==> config.mk <==
export PLATFORM = ihp-sg13g2
export DESIGN_NAME = sobel_window_3x3
export DESIGN_NICKNAME = d
export VERILOG_FILES = /design/src/rtl/sobel_window_3x3.sv
export SDC_FILE = /design/constraint.sdc
export NUM_CORES = 2
export LEC_CHECK = 0
export ABC_CLOCK_PERIOD_IN_PS = 2100
export BUFFER_PORTS_ARGS = -buffer_cell sg13g2_buf_2
export CAP_MARGIN = 20
export CORE_MARGIN = 25
export CORE_UTILIZATION = 55
export CTS_BUF_LIST = sg13g2_buf_16
export DETAILED_ROUTE_END_ITERATION = 8
export HOLD_SLACK_MARGIN = 0.1
export PLACE_DENSITY_LB_ADDON = 0.05
export SYNTH_ARGS = -nofsm -noshare
export SYNTH_HDL_FRONTEND = slang
export SYNTH_SLANG_ARGS = --single-unit
==> constraint.sdc <==
create_clock -name clk -period 2.1 [get_ports clk]
set_input_delay 0.21 -clock clk [delete_from_list [all_inputs] [get_ports clk]]
set_output_delay 0.21 -clock clk [all_outputs]
set_load 0.005 [all_outputs]
==> src/rtl/sobel_window_3x3.sv <==
`default_nettype none
// ============================================================================
// Module   : sobel_window_3x3
// Brief    : Streaming 3x3 neighbourhood generator with border masking and
//            end-of-frame self-flush, feeding the Sobel convolver.
// Revision : 1.0 - initial release
// ============================================================================
module sobel_window_3x3 #(
  parameter int WIDTH  = 128,
  parameter int HEIGHT = 128,
  parameter int BITW   = 8,
  parameter int COLW   = 7,
  parameter int ROWW   = 7
) (
  input  logic                clk,
  input  logic                rst,
  input  logic                in_valid,
  input  logic [BITW-1:0]     in_pix,
  output logic                in_ready,
  output logic                out_valid,
  input  logic                out_ready,
  output logic [9*BITW-1:0]   out_win,
  output logic [ROWW-1:0]     out_row,
  output logic [COLW-1:0]     out_col,
  output logic                out_border,
  output logic                out_last,
  output logic                busy
);

  localparam int FW = $clog2(WIDTH + 1);

  localparam logic [0:0]      c_st_run     = 1'b0;
  localparam logic [0:0]      c_st_flush   = 1'b1;
  localparam logic [COLW-1:0] c_col_last   = COLW'(WIDTH - 1);
  localparam logic [ROWW-1:0] c_row_last   = ROWW'(HEIGHT - 1);
  localparam logic [FW-1:0]   c_flush_last = FW'(WIDTH);

  logic [0:0]      r_state;
  logic [COLW-1:0] r_pcol, r_ccol;
  logic [ROWW-1:0] r_prow, r_crow;
  logic [FW-1:0]   r_fcnt;

  logic [BITW-1:0] r_lb0 [0:WIDTH-1];
  logic [BITW-1:0] r_lb1 [0:WIDTH-1];
  logic [BITW-1:0] r_ta  [0:2];
  logic [BITW-1:0] r_tb  [0:2];

  logic              r_out_valid, r_out_border, r_out_last;
  logic [9*BITW-1:0] r_out_win;
  logic [ROWW-1:0]   r_out_row;
  logic [COLW-1:0]   r_out_col;

  logic              w_run, w_adv, w_accept, w_push, w_primed, w_emit;
  logic              w_frame_end, w_flush_end, w_border, w_last;
  logic [BITW-1:0]   w_pix;
  logic [BITW-1:0]   w_new [0:2];
  logic [BITW-1:0]   w_raw [0:8];
  logic [9*BITW-1:0] w_win;

  assign w_run       = (r_state == c_st_run);
  assign w_adv       = !r_out_valid || out_ready;
  assign in_ready    = w_adv && w_run;
  assign w_accept    = in_valid && in_ready;
  assign w_push      = w_accept || (w_adv && !w_run);
  assign w_pix       = w_run ? in_pix : '0;
  // No window exists until the push index reaches WIDTH+1.
  assign w_primed    = !w_run || (r_prow > ROWW'(1)) ||
                       ((r_prow == ROWW'(1)) && (r_pcol != '0));
  assign w_emit      = w_push && w_primed;
  assign w_frame_end = w_accept && (r_prow == c_row_last) && (r_pcol == c_col_last);
  assign w_flush_end = w_push && !w_run && (r_fcnt == c_flush_last);
  assign w_border    = (r_crow == '0) || (r_crow == c_row_last) ||
                       (r_ccol == '0) || (r_ccol == c_col_last);
  assign w_last      = (r_crow == c_row_last) && (r_ccol == c_col_last);

  always_comb begin
    w_new[0] = r_lb1[r_pcol];
    w_new[1] = r_lb0[r_pcol];
    w_new[2] = w_pix;
    w_win    = '0;
    for (int r = 0; r < 3; r++) begin
      w_raw[r*3+0] = r_ta[r];
      w_raw[r*3+1] = r_tb[r];
      w_raw[r*3+2] = w_new[r];
    end
    // Masking by centre position also hides stale line data and column wrap.
    for (int r = 0; r < 3; r++) begin
      for (int c = 0; c < 3; c++) begin
        if (!((r == 0) && (r_crow == '0)) && !((r == 2) && (r_crow == c_row_last)) &&
            !((c == 0) && (r_ccol == '0)) && !((c == 2) && (r_ccol == c_col_last)))
          w_win[(r*3+c)*BITW +: BITW] = w_raw[r*3+c];
      end
    end
  end

  always_ff @(posedge clk) begin
    if (w_push) begin
      r_lb1[r_pcol] <= w_new[1];
      r_lb0[r_pcol] <= w_pix;
      for (int i = 0; i < 3; i++) begin
        r_ta[i] <= r_tb[i];
        r_tb[i] <= w_new[i];
      end
    end
  end

  always_ff @(posedge clk) begin
    if (rst) begin
      r_state <= c_st_run;
      r_pcol  <= '0;
      r_prow  <= '0;
      r_fcnt  <= '0;
      r_ccol  <= '0;
      r_crow  <= '0;
    end else begin
      if (w_push) begin
        r_pcol <= (r_pcol == c_col_last) ? '0 : r_pcol + 1'b1;
        if (w_run && (r_pcol == c_col_last))
          r_prow <= (r_prow == c_row_last) ? '0 : r_prow + 1'b1;
        if (!w_run)
          r_fcnt <= r_fcnt + 1'b1;
      end
      if (w_emit) begin
        r_ccol <= (r_ccol == c_col_last) ? '0 : r_ccol + 1'b1;
        if (r_ccol == c_col_last)
          r_crow <= (r_crow == c_row_last) ? '0 : r_crow + 1'b1;
      end
      if (w_frame_end)
        r_state <= c_st_flush;
      if (w_flush_end) begin
        r_state <= c_st_run;
        r_pcol  <= '0;
        r_prow  <= '0;
        r_fcnt  <= '0;
        r_ccol  <= '0;
        r_crow  <= '0;
      end
    end
  end

  always_ff @(posedge clk) begin
    if (rst) begin
      r_out_valid  <= 1'b0;
      r_out_win    <= '0;
      r_out_row    <= '0;
      r_out_col    <= '0;
      r_out_border <= 1'b0;
      r_out_last   <= 1'b0;
    end else if (w_emit) begin
      r_out_valid  <= 1'b1;
      r_out_win    <= w_win;
      r_out_row    <= r_crow;
      r_out_col    <= r_ccol;
      r_out_border <= w_border;
      r_out_last   <= w_last;
    end else if (w_adv) begin
      r_out_valid  <= 1'b0;
    end
  end

  assign out_valid  = r_out_valid;
  assign out_win    = r_out_win;
  assign out_row    = r_out_row;
  assign out_col    = r_out_col;
  assign out_border = r_out_border;
  assign out_last   = r_out_last;
  assign busy       = !w_run || (r_pcol != '0) || (r_prow != '0);

endmodule
`default_nettype wire

==> ihp-sg13g2_excerpts/config.mk <==
# From ihp-sg13g2/config.mk (excerpt)
# A value set with ?= is a default, which the design's own settings replace.
export DONT_USE_CELLS += \
sg13g2_lgcp_1 \
sg13g2_sighold \
sg13g2_slgcp_1 \
sg13g2_dfrbp_2
export CORE_MARGIN ?= 17.5
export PLACE_DENSITY ?= 0.65
export MIN_ROUTING_LAYER    ?= Metal2
export MAX_ROUTING_LAYER    ?= Metal5
==> ihp-sg13g2_excerpts/tech.lef <==
# From ihp-sg13g2/lef/sg13g2_tech.lef (excerpt)
LAYER Metal1
  TYPE ROUTING ;
  DIRECTION HORIZONTAL ;
  PITCH 0.42 ;
  WIDTH 0.16 ;
END Metal1
LAYER Metal2
  TYPE ROUTING ;
  DIRECTION VERTICAL ;
  PITCH 0.48 ;
  WIDTH 0.20 ;
END Metal2
LAYER Metal3
  TYPE ROUTING ;
  DIRECTION HORIZONTAL ;
  PITCH 0.42 ;
  WIDTH 0.20 ;
END Metal3
LAYER Metal4
  TYPE ROUTING ;
  DIRECTION VERTICAL ;
  PITCH 0.48 ;
  WIDTH 0.20 ;
END Metal4
LAYER Metal5
  TYPE ROUTING ;
  DIRECTION HORIZONTAL ;
  PITCH 0.42 ;
  WIDTH 0.20 ;
END Metal5
# From ihp-sg13g2/lef/sg13g2_stdcell.lef (excerpt)
SITE CoreSite
  CLASS CORE ;
  SIZE 0.48 BY 3.78 ;
END CoreSite
==> ihp-sg13g2_excerpts/setRC.tcl <==
# From ihp-sg13g2/setRC.tcl (excerpt)
# kohm/um and pF/um, for estimates until the routed wires are extracted.
set_layer_rc -layer Metal2 -resistance 2.53519E-03 -capacitance 1.69121E-04
set_layer_rc -layer Metal3 -resistance 1.54329E-03 -capacitance 1.82832E-04
set_layer_rc -layer Metal4 -resistance 6.31424E-04 -capacitance 1.66454E-04
set_layer_rc -layer Metal5 -resistance 6.84051E-04 -capacitance 8.57431E-05
set_wire_rc -signal -resistance 2.07259E-03 -capacitance 1.73072E-04
set_wire_rc -clock -resistance 2.48603E-03 -capacitance 1.44812E-04
==> ihp-sg13g2_excerpts/cells.lib <==
/* An excerpt, not the whole library; the values are those that the flow read. Cells: for some kinds
   of gate, the type with the most instances after synthesis. It also covers part of the worst setup
   path after synthesis. Delay tables are given for some arcs of that path. Further tables are
   examples, with their first few index points only. Other cells, attributes and tables are omitted.
   */
/* ihp-sg13g2/lib/sg13g2_stdcell_typ_1p20V_25C.lib */
library (sg13g2_stdcell_typ_1p20V_25C) {
  delay_model : table_lookup;
  capacitive_load_unit (1,pf);
  leakage_power_unit : "1pW";
  time_unit : "1ns";
  voltage_unit : "1V";
  nom_temperature : 25;
  nom_voltage : 1.2;
  operating_conditions (sg13g2_stdcell_typ_1p20V_25C) {
    process : 1;
    temperature : 25;
    voltage : 1.2;
  }
  lu_table_template (TIMING_DELAY_7x7ds1) {
    variable_1 : input_net_transition;
    variable_2 : total_output_net_capacitance;
  }
  power_lut_template (passive_POWER_7x1ds1) {
    variable_1 : input_transition_time;
  }
  cell (sg13g2_buf_4) {
    area : 14.5152;
    pin (X) {
      direction : "output";
      function : "A";
      timing () {
        related_pin : "A";
        timing_sense : positive_unate;
        timing_type : combinational;
        cell_rise (TIMING_DELAY_7x7ds1) {
          index_1 ("0.0186, 0.0966, 0.174, 0.3294, 0.6408, 1.263, 2.5074");
          index_2 ("0.001, 0.0936, 0.156, 0.2592, 0.432, 0.72, 1.2");
          values ( \
            "0.0708627, 0.146472, 0.190494, 0.262318, 0.382614, 0.582578, 0.915767", \
            "0.112562, 0.189354, 0.233147, 0.305124, 0.425221, 0.625319, 0.958699", \
            "0.142069, 0.221334, 0.264958, 0.336668, 0.456993, 0.657009, 0.989728", \
            "0.186016, 0.270647, 0.313167, 0.384914, 0.504516, 0.704125, 1.03711", \
            "0.250398, 0.343617, 0.387176, 0.458528, 0.576566, 0.774763, 1.10751", \
            "0.343592, 0.452729, 0.497676, 0.567669, 0.685707, 0.882699, 1.21466", \
            "0.476174, 0.609273, 0.659483, 0.731131, 0.84833, 1.04444, 1.3752" \
          );
        }
      }
    }
    pin (A) {
      direction : "input";
      capacitance : 0.00370215;
    }
  }
  cell (sg13g2_dfrbpq_1) {
    area : 48.9888;
    cell_leakage_power : 510.516;
    pin (Q) {
      direction : "output";
      function : "IQ";
    }
    pin (CLK) {
      direction : "input";
      capacitance : 0.00276968;
      internal_power () {
        rise_power (passive_POWER_7x1ds1) {
          index_1 ("0.0186, 0.0966, 0.174");
          values ( \
            "0.0110468, 0.0106605, 0.0106869" \
          );
        }
      }
    }
    pin (D) {
      direction : "input";
      capacitance : 0.00141962;
    }
    pin (RESET_B) {
      direction : "input";
      capacitance : 0.00508666;
    }
    ff (IQ,IQN) {
      clear : "RESET_B'";
      clocked_on : "CLK";
      next_state : "D";
    }
  }
  cell (sg13g2_mux4_1) {
    area : 38.1024;
    cell_leakage_power : 464.975;
    pin (X) {
      direction : "output";
      function : "(A0*(!S0*!S1))+(A1*(S0*!S1))+(A2*(!S0*S1))+(A3*(S0*S1))";
    }
    pin (A0) {
      direction : "input";
      capacitance : 0.0027824;
    }
    pin (A1) {
      direction : "input";
      capacitance : 0.00275974;
    }
    pin (A2) {
      direction : "input";
      capacitance : 0.00278105;
    }
    pin (A3) {
      direction : "input";
      capacitance : 0.00284281;
    }
    pin (S0) {
      direction : "input";
      capacitance : 0.00824878;
    }
    pin (S1) {
      direction : "input";
      capacitance : 0.00501805;
    }
  }
  cell (sg13g2_nand2_1) {
    area : 7.2576;
    cell_leakage_power : 81.2456;
    pin (Y) {
      direction : "output";
      function : "!(A*B)";
      timing () {
        related_pin : "B";
        timing_sense : negative_unate;
        timing_type : combinational;
        cell_fall (TIMING_DELAY_7x7ds1) {
          index_1 ("0.0186, 0.0966, 0.174, 0.3294, 0.6408, 1.263, 2.5074");
          index_2 ("0.001, 0.0234, 0.039, 0.0648, 0.108, 0.18, 0.3");
          values ( \
            "0.0350609, 0.128175, 0.191859, 0.297118, 0.473446, 0.766725, 1.25585", \
            "0.0596944, 0.16506, 0.229528, 0.335047, 0.5114, 0.805367, 1.2942", \
            "0.0739712, 0.196359, 0.264002, 0.370969, 0.547623, 0.84148, 1.33094", \
            "0.0923331, 0.247586, 0.323694, 0.43819, 0.618674, 0.913244, 1.40263", \
            "0.116725, 0.327295, 0.421046, 0.55329, 0.750662, 1.05624, 1.54838", \
            "0.151386, 0.445147, 0.56843, 0.735453, 0.970356, 1.31214, 1.83084", \
            "0.202186, 0.606791, 0.781096, 1.00635, 1.30755, 1.72415, 2.31785" \
          );
        }
      }
    }
    pin (A) {
      direction : "input";
      capacitance : 0.00288593;
    }
    pin (B) {
      direction : "input";
      capacitance : 0.00297812;
    }
  }
  cell (sg13g2_o21ai_1) {
    area : 9.072;
    cell_leakage_power : 126.64;
    pin (Y) {
      direction : "output";
      function : "!((A1+A2)*B1)";
    }
    pin (A1) {
      direction : "input";
      capacitance : 0.00337155;
    }
    pin (A2) {
      direction : "input";
      capacitance : 0.0033406;
    }
    pin (B1) {
      direction : "input";
      capacitance : 0.00320963;
    }
  }
}
== The excerpt's cells in the synthesized netlist ==
Cells by type
  dfrbpq_1: number 2229, area of all instances 109196.0 sq um
  nand2_1: number 2037, area of all instances 14783.7 sq um
  o21ai_1: number 1826, area of all instances 16565.5 sq um
  mux4_1: number 504, area of all instances 19203.6 sq um
  buf_4: number 203, area of all instances 2946.6 sq um
  other types (34): number 2167, area of all instances 26232.0 sq um
  all cells: number 8966, area of all instances 188927.5 sq um

== Worst setup path after synthesis, arc by arc ==
Ideal clock, no wire load.
Start of the path
  kind: register to register
  clock arrival at the launching flip-flop: 0.0000 ns
Arc by arc
  dfrbpq_1: pins CLK->Q, edges rise->rise, slew at the input 0.0000 ns, fanout 1, load capacitance 0.0087 pF, arc delay 0.1698 ns, output arrival 0.1698 ns
  buf_8: pins A->X, edges rise->rise, slew at the input 0.0467 ns, fanout 3, load capacitance 0.0434 pF, arc delay 0.0862 ns, output arrival 0.2560 ns
  buf_16: pins A->X, edges rise->rise, slew at the input 0.0360 ns, fanout 8, load capacitance 0.0693 pF, arc delay 0.0779 ns, output arrival 0.3339 ns
  buf_8: pins A->X, edges rise->rise, slew at the input 0.0318 ns, fanout 10, load capacitance 0.0865 pF, arc delay 0.0958 ns, output arrival 0.4297 ns
  buf_4: pins A->X, edges rise->rise, slew at the input 0.0561 ns, fanout 10, load capacitance 0.0888 pF, arc delay 0.1632 ns, output arrival 0.5928 ns
  mux4_1: pins S0->X, edges rise->fall, slew at the input 0.1027 ns, fanout 1, load capacitance 0.0029 pF, arc delay 0.2433 ns, output arrival 0.8361 ns
  a22oi_1: pins B1->Y, edges fall->rise, slew at the input 0.0385 ns, fanout 1, load capacitance 0.0031 pF, arc delay 0.0773 ns, output arrival 0.9134 ns
  nand2_1: pins B->Y, edges rise->fall, slew at the input 0.0690 ns, fanout 1, load capacitance 0.0029 pF, arc delay 0.0596 ns, output arrival 0.9730 ns
  a22oi_1: pins B1->Y, edges fall->rise, slew at the input 0.0384 ns, fanout 1, load capacitance 0.0025 pF, arc delay 0.0739 ns, output arrival 1.0469 ns
  and4_1: pins B->X, edges rise->rise, slew at the input 0.0645 ns, fanout 1, load capacitance 0.0087 pF, arc delay 0.1736 ns, output arrival 1.2205 ns
  buf_8: pins A->X, edges rise->rise, slew at the input 0.0609 ns, fanout 7, load capacitance 0.0247 pF, arc delay 0.0857 ns, output arrival 1.3062 ns
  buf_8: pins A->X, edges rise->rise, slew at the input 0.0277 ns, fanout 7, load capacitance 0.0416 pF, arc delay 0.0762 ns, output arrival 1.3824 ns
  buf_4: pins A->X, edges rise->rise, slew at the input 0.0343 ns, fanout 10, load capacitance 0.0353 pF, arc delay 0.1074 ns, output arrival 1.4898 ns
  o21ai_1: pins A2->Y, edges rise->fall, slew at the input 0.0521 ns, fanout 1, load capacitance 0.0014 pF, arc delay 0.0512 ns, output arrival 1.5410 ns
At the end point
  data arrival time: 1.5410 ns
  required time: 1.9735 ns
  slack: 0.4325 ns

==> run_results.csv <==
group,metric,value,unit
outcome,outcome,"finished, violations left",
global_route,grt_pass1_wl,650000,um
critical_path,critPathMaxFanout,8,
sta,fmax,380,MHz
critical_path,reg2reg_slack,-0.53,ns
place,gp_congestion,0.541,
critical_path,start_kind,"flip-flop",
floorplanning,taps,0,
place,place_area,0.213,mm^2
sta,drv_slew,0,
route,wire_per_inst,36.4,um
floorplanning,die-width,636,um
place,place_ws,-0.950,ns
clocking,cts_buffer_depth,4,
route,wl,457000,um
clocking,cts_htree_levels,6,
sta,finalCriticalPeriod,2.63,ns
route,first_pass_iters,5,
sta,rsz0062_at_grt,"true",
hold_path,holdPathEnd,"r_lb1[113][7]",
critical_path,rr_worst_depth,13,
sta,drv_fanout,1,
power_and_ir_drop,p_per_area,467,mW/mm^2
yosys,yosysUniqueCellTypes,39,
route,drc,0,
yosys,ys_ff_latch,2229,
floorplanning,die_h,636,um
route,drt-metal2-wl,230000,um
place,io_buffers,102,
critical_path,cpPeakStageDelay,0.72,ns
route,dr_wl_metal3,204000,um
route,drt-initial-drc-count,5017,
clocking,cts_tree,"built",
route,antenna_left,0,
yosys,synth.yosys.seq_area_share,57.8,%
sta,max-slew-margin-rel,64.9,%
hold_path,hp-class,"reg -> reg",
critical_path,arrival,2.96,ns
cells_and_area,final_cell_area,0.235,mm^2
sta,fin_crit_sh,125,%
sta,hold_viol_final,0,
floorplanning,rows,154,
hold_path,min_from,"r_lb1[113][7]",
sta,final.setup_skew,0.0202,ns
run,maxCapViolCount,0,
critical_path,worstSetupPathType,"reg -> reg",
critical_path,cp_top_family,"buffers and inverters",
critical_path,cp_common_cell,"buf_8",
cells_and_area,drive_gt1_share,12.1,%
critical_path,crit_slowest_cell,"a221oi_1",
critical_path,reg2reg_to,"r_lb1[86][4]",
clocking,cts_root_buffer,"buf_16",
yosys,avgSynthCellArea,21.1,um^2
global_route,grtUsageTotal,14.1,%
power_and_ir_drop,power.static_leakage,8370,nW
outcome,violations,"max-fanout violations, negative setup slack",
clocking,clkTransAtPathRegs,0.03,ns
route,via_per_inst,6.16,
cells_and_area,nFillCells,14908,
floorplanning,start_util,55.4,%
yosys,ys_warn_count,3,
cells_and_area,fin_nets,12519,
place,dp.final_hpwl,355000,um
clocking,clock_sinks,2229,
critical_path,required,2.43,ns
floorplanning,io_pins,103,
cells_and_area,multi_input_area,0.0662,mm^2
sta,worst_slew_pin_slew,0.879,ns
global_route,grt_overflow,0,
critical_path,endpoint_kind,"flip-flop",
floorplanning,dieArea,0.405,mm^2
cells_and_area,syn_to_final_growth,24.6,%
cells_and_area,regArea,0.109,mm^2
route,wl_metal4,21200,um
hold_path,min_path_cells,2,
sta,worst_slack,-0.535,ns
power_and_ir_drop,ir_worst_vdd,36.8,mV
floorplanning,core_region_area,0.341,mm^2
yosys,ys.flop_type,"dfrbpq_1",
route,vias,77360,
yosys,syn_inst,8966,
clocking,clock_latency,0.47,ns
sta,setup_viol,1073,
yosys,syn_area,0.189,mm^2
critical_path,cp_num_buf_inv,9,
clocking,cts_buffers,360,
critical_path,crit_chain,"buf_8 -> buf_8 -> buf_2 -> nor2_1 -> buf_2 -> buf_8 -> buf_1 -> a221oi_1 -> nor4_2 -> buf_8 -> buf_16 -> buf_2 -> o21ai_1",
global_route,antenna_found_initial,4,
global_route,grt_max_degree,17,
global_route,grt_pass1_vias,77817,
worst max path at each step:
stage / startpoint / end / slack (ns) / cells past startpoint
after global routing: flip-flop / r_lb1[106][4] / -0.64 / 13
final: flip-flop / r_lb1[86][4] / -0.53 / 13
after global placement: flip-flop / out_win[23] / -0.96 / 13
after detailed placement: flip-flop / out_win[20] / -0.95 / 13
after CTS: flip-flop / r_lb1[86][4] / -0.50 / 12
after floorplan: flip-flop / r_lb1[103][5] / 0.43 / 13
kinds of logic after synthesis:
family	count (synthesis)	share of synthesized area, %
flops	2229	57.8
compound gates	2152	10.6
mux	892	13.9
other cells	1	0.00384
simple gates	2544	10.2
buf+inv	1114	7.22
xor+xnor	34	0.261
per-stage QoR:
step / hold WS (ns) / TNS, ns / std cells / power (mW) / util (%)
floorplan: 0.262 / 0 / 11194 / 64.1 / -
global placement: 0.271 / -549.22 / 12063 / 67.3 / 62.5
detailed placement: 0.275 / -675.27 / 12066 / 67.4 / 62.5
CTS: 0.127 / -361.04 / 12534 / 110 / 68.9
global route: 0.165 / -482.44 / 12547 / 112 / 69.1
finish: 0.278 / -360.62 / 12549 / 110 / 69.1
power breakdown:
| part | total (mW) | switching (mW) | internal [mW] |
|---|---|---|---|
| logic | 9.63 | 4.73 | 4.90 |
| registers | 59.0 | 0.336 | 58.6 |
| clock network | 41.4 | 13.7 | 27.8 |
| total | 110 | 18.7 | 91.3 |
worst min-delay path, stage by stage (launching register included):
cell	delay (ns)
dfrbpq_1	0.17
nand2_1	0.03
o21ai_1	0.04
cell type report:
class	instances	share of cell area, %
antenna	2	0.00462
clock buffer	401	7.73
clock inverter	1	0.00462
inverter	29	0.0747
multi-input combinational	5622	28.1
sequential	2229	46.4
tie	2229	6.87
timing repair buffer	2036	10.8
placed cells by master (no fill, tap or decap), types with 76 or more instances in the layout:
| master | Yosys | routed |
|---|---|---|
| a22oi_1 | 159 | 159 |
| tiehi | 1 | 2229 |
| buf_8 | 166 | 277 |
| mux4_1 | 504 | 504 |
| o21ai_1 | 1826 | 1826 |
| buf_1 | 362 | 957 |
| mux2_1 | 388 | 385 |
| nand2_1 | 2037 | 2029 |
| dfrbpq_1 | 2229 | 2225 |
| buf_16 | 21 | 491 |
| nor2_1 | 159 | 155 |
| nand2b_1 | 78 | 76 |
| nand3_1 | 88 | 88 |
| buf_2 | 333 | 454 |
| a21oi_1 | 128 | 121 |
| buf_4 | 203 | 240 |
cells in the mapped netlist, types with 4 or more instances:
library cell	number	area share (%)
buf_2	333	1.6
or3_1	4	0.027
nor2b_1	19	0.091
xnor2_1	13	0.10
mux2_1	388	3.7
nand3_1	88	0.42
nand2b_1	78	0.37
nand4_1	26	0.15
or2_1	5	0.024
nor2_1	159	0.61
mux4_1	504	10
dfrbpq_1	2229	58
buf_8	166	2.1
xor2_1	21	0.16
buf_16	21	0.50
nor4_1	18	0.10
and2_1	39	0.19
and4_1	4	0.031
inv_1	26	0.075
a21o_1	15	0.10
a21oi_1	128	0.61
nor3_1	37	0.18
a221oi_1	24	0.18
nor4_2	4	0.046
nand2_1	2037	7.8
and3_1	8	0.054
buf_1	362	1.4
buf_4	203	1.6
a22oi_1	159	0.91
or4_1	6	0.046
o21ai_1	1826	8.8
nor2_2	6	0.035
timing repair:
item                                    4_1_cts  5_1_grt
endpoints found under the setup margin     1082     1162
hold endpoints to repair                     70        0
setup buffers                                54       16
hold buffers                                 18        0
resized for setup                           308       60
pin swaps                                    98       20
state kept, by name, summed over array words and instances (netlist names), named ones only:
| name | count |
|---|---|
| r_lb1 | 1024 |
| r_ta | 24 |
| r_lb0 | 1024 |
| r_tb | 24 |
| r_crow | 7 |
| r_fcnt | 8 |
| r_state | 1 |
| out_win | 72 |
| out_row | 7 |
| out_border | 1 |
| r_prow | 7 |
| r_ccol | 7 |
| out_col | 7 |
| out_valid | 1 |
| out_last | 1 |
| r_pcol | 7 |
metal layers:
| layer | vias to the layer above | share of wire (%) | GRT usage [%] |
|---|---|---|---|
| Metal5 | - | 0.22 | 0.0604 |
| Metal4 | 58 | 4.6 | 0.832 |
| Metal3 | 2226 | 45 | 23.1 |
| Metal2 | 36689 | 50 | 33.4 |
| Metal1 | 38387 | - | - |
Power figures use the tool's default switching activity.
